[src/rtl/ram_master_pkg.sv]
// Shared encodings for the peripheral RAM initiator: access sizes, FSM states
// and the load-extension helpers used by the lane aligner.
package ram_master_pkg;

    localparam logic [1:0] MEM_SIZE_B = 2'b00;
    localparam logic [1:0] MEM_SIZE_H = 2'b01;
    localparam logic [1:0] MEM_SIZE_W = 2'b10;

    typedef enum logic [1:0] {
        ST_IDLE = 2'b00,
        ST_REQ  = 2'b01,
        ST_RESP = 2'b10,
        ST_DONE = 2'b11
    } state_e;

    function automatic logic [31:0] extend8(input logic [7:0] b, input logic is_unsigned);
        return is_unsigned ? {24'h0, b} : {{24{b[7]}}, b};
    endfunction

    function automatic logic [31:0] extend16(input logic [15:0] h, input logic is_unsigned);
        return is_unsigned ? {16'h0, h} : {{16{h[15]}}, h};
    endfunction

endpackage

[src/rtl/ram_lane_align.sv]
// Combinational lane logic: byte enables and alignment check from size/address,
// and lane selection plus sign/zero extension of the returned read word.
module ram_lane_align
    import ram_master_pkg::*;
(
    input  logic [1:0]  size_in,
    input  logic [1:0]  addr_lo_in,
    input  logic        unsigned_in,
    input  logic [31:0] rdata_in,
    output logic [3:0]  byte_en_out,
    output logic        misaligned_out,
    output logic [31:0] load_data_out
);

    logic [7:0]  byte_sel;
    logic [15:0] half_sel;

    always_comb begin
        byte_sel = rdata_in[7:0];
        case (addr_lo_in)
            2'd0:    byte_sel = rdata_in[7:0];
            2'd1:    byte_sel = rdata_in[15:8];
            2'd2:    byte_sel = rdata_in[23:16];
            default: byte_sel = rdata_in[31:24];
        endcase
        half_sel = addr_lo_in[1] ? rdata_in[31:16] : rdata_in[15:0];
    end

    always_comb begin
        byte_en_out    = 4'b0000;
        misaligned_out = 1'b0;
        load_data_out  = 32'h0;
        case (size_in)
            MEM_SIZE_B: begin
                byte_en_out   = 4'b0001 << addr_lo_in;
                load_data_out = extend8(byte_sel, unsigned_in);
            end
            MEM_SIZE_H: begin
                byte_en_out    = addr_lo_in[1] ? 4'b1100 : 4'b0011;
                misaligned_out = addr_lo_in[0];
                load_data_out  = extend16(half_sel, unsigned_in);
            end
            MEM_SIZE_W: begin
                byte_en_out    = 4'b1111;
                misaligned_out = (addr_lo_in != 2'b00);
                load_data_out  = rdata_in;
            end
            default: begin
                // Size 11 is reserved and always rejected.
                misaligned_out = 1'b1;
            end
        endcase
    end

endmodule

[src/rtl/ram_master.sv]
// Initiator for the peripheral RAM valid/ready + rdata_valid handshake. Takes one
// core load/store at a time and returns a single-cycle response with error flag.
module ram_master
    import ram_master_pkg::*;
#(
    parameter int TIMEOUT_CYCLES = 16
) (
    input  logic        clk,
    input  logic        rst,
    input  logic        req_valid_in,
    output logic        req_ready_out,
    input  logic        req_we_in,
    input  logic [1:0]  req_size_in,
    input  logic        req_unsigned_in,
    input  logic [31:0] req_addr_in,
    input  logic [31:0] req_wdata_in,
    output logic        resp_valid_out,
    output logic [31:0] resp_rdata_out,
    output logic        resp_err_out,
    output logic        valid_out,
    input  logic        ready_in,
    output logic [31:0] ram_addr_out,
    output logic [31:0] ram_write_data_out,
    output logic        ram_read_en_out,
    output logic        ram_write_en_out,
    output logic [3:0]  ram_write_byte_en_out,
    input  logic        rdata_valid_in,
    input  logic [31:0] ram_read_data_in
);

    localparam int CNT_W = (TIMEOUT_CYCLES > 2) ? $clog2(TIMEOUT_CYCLES) : 1;
    localparam logic [CNT_W-1:0] CNT_LAST = CNT_W'(TIMEOUT_CYCLES - 1);

    state_e            state_q, state_d;
    logic              we_q, we_d;
    logic [1:0]        size_q, size_d;
    logic              unsigned_q, unsigned_d;
    logic [31:0]       addr_q, addr_d;
    logic [31:0]       wdata_q, wdata_d;
    logic [CNT_W-1:0]  cnt_q, cnt_d;
    logic [31:0]       rdata_q, rdata_d;
    logic              err_q, err_d;

    logic [1:0]  al_size;
    logic [1:0]  al_addr_lo;
    logic        al_unsigned;
    logic [3:0]  al_byte_en;
    logic        al_misaligned;
    logic [31:0] al_load_data;

    // In IDLE the aligner judges the incoming request; afterwards it works on the captured one.
    always_comb begin
        al_size     = size_q;
        al_addr_lo  = addr_q[1:0];
        al_unsigned = unsigned_q;
        if (state_q == ST_IDLE) begin
            al_size     = req_size_in;
            al_addr_lo  = req_addr_in[1:0];
            al_unsigned = req_unsigned_in;
        end
    end

    ram_lane_align u_lane_align (
        .size_in        (al_size),
        .addr_lo_in     (al_addr_lo),
        .unsigned_in    (al_unsigned),
        .rdata_in       (ram_read_data_in),
        .byte_en_out    (al_byte_en),
        .misaligned_out (al_misaligned),
        .load_data_out  (al_load_data)
    );

    always_comb begin
        state_d    = state_q;
        we_d       = we_q;
        size_d     = size_q;
        unsigned_d = unsigned_q;
        addr_d     = addr_q;
        wdata_d    = wdata_q;
        cnt_d      = cnt_q;
        rdata_d    = rdata_q;
        err_d      = err_q;

        req_ready_out         = 1'b0;
        resp_valid_out        = 1'b0;
        resp_rdata_out        = 32'h0;
        resp_err_out          = 1'b0;
        valid_out             = 1'b0;
        ram_addr_out          = 32'h0;
        ram_write_data_out    = 32'h0;
        ram_read_en_out       = 1'b0;
        ram_write_en_out      = 1'b0;
        ram_write_byte_en_out = 4'b0000;

        case (state_q)
            ST_IDLE: begin
                req_ready_out = 1'b1;
                if (req_valid_in) begin
                    we_d       = req_we_in;
                    size_d     = req_size_in;
                    unsigned_d = req_unsigned_in;
                    addr_d     = req_addr_in;
                    wdata_d    = req_wdata_in;
                    cnt_d      = '0;
                    rdata_d    = 32'h0;
                    err_d      = al_misaligned;
                    state_d    = al_misaligned ? ST_DONE : ST_REQ;
                end
            end
            ST_REQ: begin
                valid_out    = 1'b1;
                ram_addr_out = {addr_q[31:2], 2'b00};
                if (we_q) begin
                    ram_write_en_out      = 1'b1;
                    ram_write_data_out    = wdata_q;
                    ram_write_byte_en_out = al_byte_en;
                end else begin
                    ram_read_en_out = 1'b1;
                end
                if (ready_in) begin
                    cnt_d   = '0;
                    state_d = we_q ? ST_DONE : ST_RESP;
                end
            end
            ST_RESP: begin
                if (rdata_valid_in) begin
                    rdata_d = al_load_data;
                    err_d   = 1'b0;
                    state_d = ST_DONE;
                end else if (cnt_q == CNT_LAST) begin
                    rdata_d = 32'h0;
                    err_d   = 1'b1;
                    state_d = ST_DONE;
                end else begin
                    cnt_d = cnt_q + CNT_W'(1);
                end
            end
            ST_DONE: begin
                resp_valid_out = 1'b1;
                resp_rdata_out = rdata_q;
                resp_err_out   = err_q;
                state_d        = ST_IDLE;
            end
            default: state_d = ST_IDLE;
        endcase
    end

    always_ff @(posedge clk or negedge rst) begin
        if (!rst) begin
            state_q    <= ST_IDLE;
            we_q       <= 1'b0;
            size_q     <= 2'b00;
            unsigned_q <= 1'b0;
            addr_q     <= 32'h0;
            wdata_q    <= 32'h0;
            cnt_q      <= '0;
            rdata_q    <= 32'h0;
            err_q      <= 1'b0;
        end else begin
            state_q    <= state_d;
            we_q       <= we_d;
            size_q     <= size_d;
            unsigned_q <= unsigned_d;
            addr_q     <= addr_d;
            wdata_q    <= wdata_d;
            cnt_q      <= cnt_d;
            rdata_q    <= rdata_d;
            err_q      <= err_d;
        end
    end

endmodule

[config.mk]
export PLATFORM = ihp-sg13g2
export DESIGN_NAME = ram_master
export DESIGN_NICKNAME = d
export VERILOG_FILES = /design/src/rtl/ram_master_pkg.sv /design/src/rtl/ram_lane_align.sv /design/src/rtl/ram_master.sv
export SDC_FILE = /design/constraint.sdc
export NUM_CORES = 1
export LEC_CHECK = 0
export ABC_AREA = 1
export BUFFER_PORTS_ARGS = -buffer_cell sg13g2_buf_2
export CAP_MARGIN = 15
export CELL_PAD_IN_SITES_DETAIL_PLACEMENT = 1
export CELL_PAD_IN_SITES_GLOBAL_PLACEMENT = 2
export CORE_ASPECT_RATIO = 1.2
export CORE_MARGIN = 20
export CORE_UTILIZATION = 29
export DETAILED_ROUTE_END_ITERATION = 6
export MAX_ROUTING_LAYER = Metal4
export PLACE_DENSITY = 0.87
export REMOVE_ABC_BUFFERS = 1
export SYNTH_ARGS = -nofsm -noshare
export SYNTH_HDL_FRONTEND = slang
export SYNTH_SLANG_ARGS = --single-unit
[constraint.sdc]
create_clock -name clk -period 1.29 [get_ports clk]
set_input_delay 0.1935 -clock clk [delete_from_list [all_inputs] [get_ports clk]]
set_output_delay 0.1935 -clock clk [all_outputs]
set_load 0.1 [all_outputs]
==> summary.txt, run 1 <==
STA
  • Achievable Freq: 0.581 GHz
  • Worst slew pin tran: 0.249 ns
  • Min Tclk post-route: 1.72 ns
  • Final Hold Violating Endpoints: 0
  • Final setup fails: 133
  • Period utilization: 1.34
  • RSZ-0062 raised after global routing: true
  • Final Worst Setup Slack: -0.433 ns
  • Max-fanout violation count: 1
  • Max-slew violation count: 0
  • Fin Clk Skew: 0.00924 ns
  • Max-slew headroom: 0.901

Layout
  • Non-Filler Instances: 985
  • Nets: 1087
  • Antenna cells: 0
  • Synthesis-to-finish area growth: 83.1%
  • Layout cell share with drive strength beyond 1: 0.528

Floorplan
  • Initial core utilization: 0.300
  • Row count: 53
  • Die Wd: 212 um
  • Die height: 247 um
  • Top Ports: 211
  • # Taps: 0
  • Die area: 52400 um^2
  • Core area: 34400 um^2

Logic synthesis
  • Commonest cells post-synth: nand2_1, dfrbpq_1, nor2b_1, mux2_1, inv_1
  • Synth area leaders: dfrbpq_1, mux2_1, nand2_1
  • Largest area contributor in the netlist: dfrbpq_1
  • Flops & latches, synth: 107
  • Post-synth cell types: 27
  • Cell with the most instances after synthesis: nand2_1
  • Yosys warnings: 1
  • Gate Count Post-Synth: 625
  • Synth Cell Area: 10300 um^2
  • Synth top area share: 0.508
  • Post-synthesis sequential area ratio: 0.508
  • Main synth FF type: dfrbpq_1
  • Syn Area/Cell: 16.5 um^2

Placed design
  • PortBufs: 208
  • Hpwl dp: 25300 um
  • Routability congestion estimate: 0.748
  • Pre-CTS WS: -0.221 ns
  • Inst Count DP: 926

Setup path
  • CP Data Arrival Time: 1.53 ns
  • Largest fanout on the critical path: 7
  • Critical Path End: ram_write_byte_en_out[1]
  • FF-to-FF End: rdata_q[31]$_DFFE_PN0P_
  • Crit path kind: flip-flop to output port
  • Crit. Startpoint: state_q[1]$_DFFE_PN0P_
  • FF-to-FF setup slack: -0.29 ns
  • R2r worst-path depth: 17
  • Crit start category: flip-flop
  • Crit end category: output port
  • RR Startpoint: state_q[1]$_DFFE_PN0P_
  • CP required: 1.10 ns

Hold path
  • Hold Path Class: input port to flip-flop

Routing
  • DR vias: 5353
  • Via-per-instance ratio: 5.43
  • Number of DRC markers in iteration 0: 222
  • DR top layer: Metal4
  • 1st-pass router iterations: 4
  • Wl on Metal2: 19100 um
  • Routed Antenna Nets: 0
  • Metal3 routed WL: 14000 um
  • Residual DRC count: 0
  • Metal4 wire len: 653 um
  • DRT Wirelength: 33700 um
  • WL/cell: 34.2 um

CTS
  • Worst-path clk slew: 0.03 ns
  • Hold Buf Count CTS: 0
  • CTS Buffer Depth: 2
  • CTS tree: built
  • CTS Root Cell: buf_8
  • Num CTS Buffers: 17
  • Worst-skew pair later-pin latency: 0.31 ns
  • H-Tree Depth: 4
  • Clock Sinks: 107

Pwr
  • Switching Share: 0.343
  • Gate power share: 0.574
  • Max VDD drop: 71.8 mV
  • Int Pwr: 15.5 mW
  • P_leak: 1140 nW
  • Switch Pwr: 8.05 mW
  • Sequential share of power: 0.303
  • Clk pwr share: 0.122
  • Cell area power density: 1240 nW/um^2

Global route
  • Grt total ovfl: 0
  • Total GRT Usage: 0.117
  • Largest net degree at the start of global routing: 17
  • Initial antenna violation count: 0
  • First-pass GRT wire length: 48400 um
  • Number of global-route vias before repair: 5814

Status
  • Status: finished, violations left
  • Failing checks: max-fanout violations, negative setup slack

Run
  • Maxcap violations: 0
==> final cells by class <==
class	instances	area, um^2
fill	2073	15500
timing repair buffer	377	7730
sequential	107	5250
multi-input combinational	437	4870
clock buffer	17	749
inverter	40	265
clock inverter	5	27.2
tie	2	14.5
==> cell families after synthesis <==
kind of cell / Yosys count / synth area share
AO/OA/AOI/OAI: 48 / 0.0451
AND/OR/NAND/NOR: 326 / 0.268
other: 1 / 0.000703
buffers and inverters: 80 / 0.0675
multiplexers: 63 / 0.111
flip-flops: 107 / 0.508
==> worst max-delay path, stage by stage, from the launching register on <==
cell	delay, ns
dfrbpq_2	0.19
nor2_2	0.11
buf_8	0.11
nand2_2	0.05
o21ai_1	0.09
buf_2	0.14
nand2_2	0.07
buf_2	0.09
nor2_2	0.07
inv_2	0.04
a21oi_2	0.14
buf_16	0.13
==> registers in the layout (all words and copies together) (netlist names) <==
| register | count |
|---|---|
| err_q | 1 |
| wdata_q | 32 |
| size_q | 2 |
| addr_q | 32 |
| we_q | 1 |
| state_q | 2 |
| unsigned_q | 1 |
| rdata_q | 32 |
| cnt_q | 4 |
==> power groups by stage <==
stage,combinational [mW],clock [mW],sequential [mW]
2_1_floorplan,6.06,0,6.89
3_3_place_gp,10.4,0,7.04
3_5_place_dp,10.6,0,7.08
4_1_cts,12.8,2.90,7.10
5_1_grt,14.2,3.05,7.26
6_report,13.5,2.88,7.13
==> metal layers <==
layer | vias to the layer above | track usage
Metal1 | 2795 | -
Metal2 | 2489 | 0.224
Metal5 | - | -
Metal4 | 0 | 0.00117
Metal3 | 69 | 0.125
==> stage by stage <==
stage	hold slack [ns]	total power [mW]	setup TNS, ns	instance area, um^2	utilization
final	0.0779	23.5	-27.99	18900	0.549
after global routing	0.0369	24.5	-42.22	18900	0.549
after CTS	0.0596	22.8	-25.91	18500	0.537
after detailed placement	0.280	17.7	-5.92	16000	0.465
after global placement	0.271	17.5	-3.53	16000	0.465
after floorplan	0.261	12.9	-261.17	9870	-
==> what timing repair did <==
action | CTS | global route
setup buffers | 28 | 16
gates resized for setup | 237 | 57
setup endpoints to repair | 138 | 142
pin swaps | 16 | 12
==> placed cells by master, fill, tap and decap left out, drive strengths merged <==
cell and count:
mux2 63, dfrbpq 107, a22oi 9, a21oi 11
inv 45, nand2b 3, nor3 6, and2 2
nand2 156, buf 394, nand3 21, nor2b 98
tielo 2, a21o 1, o21ai 27, nand4 1
nor2 39
==> worst min path at each step <==
stage                               from                     end  cells after the start
finish                   req_wdata_in[5]  wdata_q[5]$_DFFE_PN0P_                      2
global route             req_wdata_in[5]  wdata_q[5]$_DFFE_PN0P_                      2
CTS                      req_wdata_in[5]  wdata_q[5]$_DFFE_PN0P_                      2
floorplan           cnt_q[3]$_DFFE_PN0P_    cnt_q[3]$_DFFE_PN0P_                      2
global placement    cnt_q[3]$_DFFE_PN0P_    cnt_q[3]$_DFFE_PN0P_                      2
detailed placement  cnt_q[3]$_DFFE_PN0P_    cnt_q[3]$_DFFE_PN0P_                      2
No activity file was read; power rests on OpenSTA's default activity.
==> run 2, diff against run 1 <==
--- a/config.mk
+++ b/config.mk
@@ -17,6 +17,7 @@
 export MAX_ROUTING_LAYER = Metal4
 export PLACE_DENSITY = 0.87
 export REMOVE_ABC_BUFFERS = 1
+export SKIP_CTS_REPAIR_TIMING = 1
 export SYNTH_ARGS = -nofsm -noshare
 export SYNTH_HDL_FRONTEND = slang
 export SYNTH_SLANG_ARGS = --single-unit
==> summary.txt, run 2 (synthesis gave the netlist of run 1 again) <==
Routing
  • Number of DRC markers in iteration 0: 177
  • DR vias: 5173
  • 1st-pass router iterations: 4
  • Via-per-instance ratio: 5.34
  • Routed Antenna Nets: 0
  • DRT Wirelength: 31000 um
  • Residual DRC count: 0
  • WL/cell: 32.0 um

Floorplan
  • Die height: 247 um
  • Top Ports: 211
  • Core area: 34400 um^2
  • Initial core utilization: 0.300
  • Row count: 53
  • Die Wd: 212 um
  • # Taps: 0
  • Die area: 52400 um^2

Layout
  • Antenna cells: 0
  • Commonest cells after routing, fill and taps aside: buf_2, nand2_1, dfrbpq_1, buf_16, nor2b_2
  • Nets: 1071
  • Synthesis-to-finish area growth: 72.0%
  • Non-Filler Instances: 969
  • Leading cell type in the layout, fill and taps excluded: buf_2
  • Filler Cell Count: 2152
  • Top flop regs: addr_q: 32 flops, rdata_q: 32 flops, wdata_q: 32 flops
  • Design Area, Final: 17800 um^2
  • Layout cell share with drive strength beyond 1: 0.474
  • Final Core Density: 0.516

STA
  • Setup TNS: -24.87 ns
  • Min Tclk post-route: 1.70 ns
  • Max-slew violation count: 0
  • Period utilization: 1.32
  • Worst slew pin tran: 0.271 ns
  • Final setup fails: 137
  • RSZ-0062 raised after global routing: true
  • Final Worst Setup Slack: -0.414 ns
  • Max-slew headroom: 0.892
  • Fin Clk Skew: 0.00916 ns
  • Max-fanout violation count: 1
  • Final Hold Violating Endpoints: 0
  • Min Hold Slack: 0.0796 ns
  • Achievable Freq: 0.587 GHz

Placed design
  • PortBufs: 208
  • Routability congestion estimate: 0.748
  • Inst Count DP: 926
  • Pre-CTS WS: -0.221 ns
  • Area after DPL: 16000 um^2
  • Hpwl dp: 25300 um

CTS
  • CTS Buffer Depth: 2
  • H-Tree Depth: 4
  • Clock Sinks: 107
  • Num CTS Buffers: 17
  • CTS tree: built
  • CTS Root Cell: buf_8
  • Worst-path clk slew: 0.03 ns
  • Worst-skew pair later-pin latency: 0.31 ns

Setup path
  • R2r worst-path depth: 15
  • CP Data Arrival Time: 1.51 ns
  • Crit path kind: flip-flop to output port
  • Crit end category: output port
  • CP required: 1.10 ns
  • Largest fanout on the critical path: 8
  • Crit start category: flip-flop

Global route
  • Number of global-route vias before repair: 5680
  • Grt total ovfl: 0
  • Total GRT Usage: 0.106
  • Initial antenna violation count: 0
  • First-pass GRT wire length: 44400 um
  • Largest net degree at the start of global routing: 17

Pwr
  • Cell area power density: 1230 nW/um^2
  • Sequential share of power: 0.325
  • P_leak: 1190 nW
  • Clk pwr share: 0.130
  • Switching Share: 0.345
  • Final Total Pwr: 21.8 mW
  • Gate power share: 0.544
  • Int Pwr: 14.3 mW
  • Max VDD drop: 17.6 mV
  • Switch Pwr: 7.52 mW

Run
  • Maxcap violations: 0

Status
  • Failing checks: max-fanout violations, negative setup slack
  • Status: finished, violations left

Hold path
  • Hold Path Class: input port to flip-flop
  • Hold Path Depth: 2
[run 2: changes by cell type in the layout (fill, tap and decap cells not counted), sizes merged]
| cell | change |
|---|---|
| buf | -16 |
[run 2: power by group through the flow]
| stage | logic, mW | registers (mW) | clock network [mW] |
|---|---|---|---|
| floorplan | 6.06 | 6.89 | 0 |
| global route | 12.5 | 7.23 | 3.02 |
| detailed placement | 10.6 | 7.08 | 0 |
| global placement | 10.4 | 7.04 | 0 |
| finish | 11.9 | 7.09 | 2.84 |
| CTS | 10.7 | 7.08 | 2.90 |
[run 2: worst paths after layout]
path                                         from                  endpoint  slack [ns]
max reg2reg                state_q[0]$_DFFE_PN0P_   rdata_q[12]$_DFFE_PN0P_       -0.24
min reg2reg                  cnt_q[3]$_DFFE_PN0P_      cnt_q[3]$_DFFE_PN0P_        0.29
min                               req_wdata_in[5]    wdata_q[5]$_DFFE_PN0P_        0.08
max                        state_q[1]$_DFFE_PN0P_  ram_write_byte_en_out[1]       -0.41
min in group asynchronous                     rst   wdata_q[23]$_DFFE_PN0P_        0.28
max in group asynchronous                     rst    wdata_q[2]$_DFFE_PN0P_        0.70
[run 2: cell type report]
type	instances	area, um^2	share of cell area
tie	2	14.5	0.000817
clock inverter	5	27.2	0.00153
inverter	40	241	0.0136
multi-input combinational	437	4760	0.268
timing repair buffer	361	6720	0.378
sequential	107	5250	0.295
clock buffer	17	749	0.0422
[run 2: worst max-delay path, cell delays in order, from the launching register on]
cell,delay [ns]
dfrbpq_2,0.19
nor2_2,0.05
buf_8,0.08
o21ai_1,0.18
buf_2,0.14
nand2_2,0.09
buf_2,0.11
nor2_2,0.06
inv_1,0.05
a21oi_2,0.13
buf_16,0.13
[run 2: per-layer routing]
layer   GRT usage  routed length, um
Metal2      0.191              17100
Metal3      0.122              13600
Metal4    0.00134                332
Metal5          -                  0
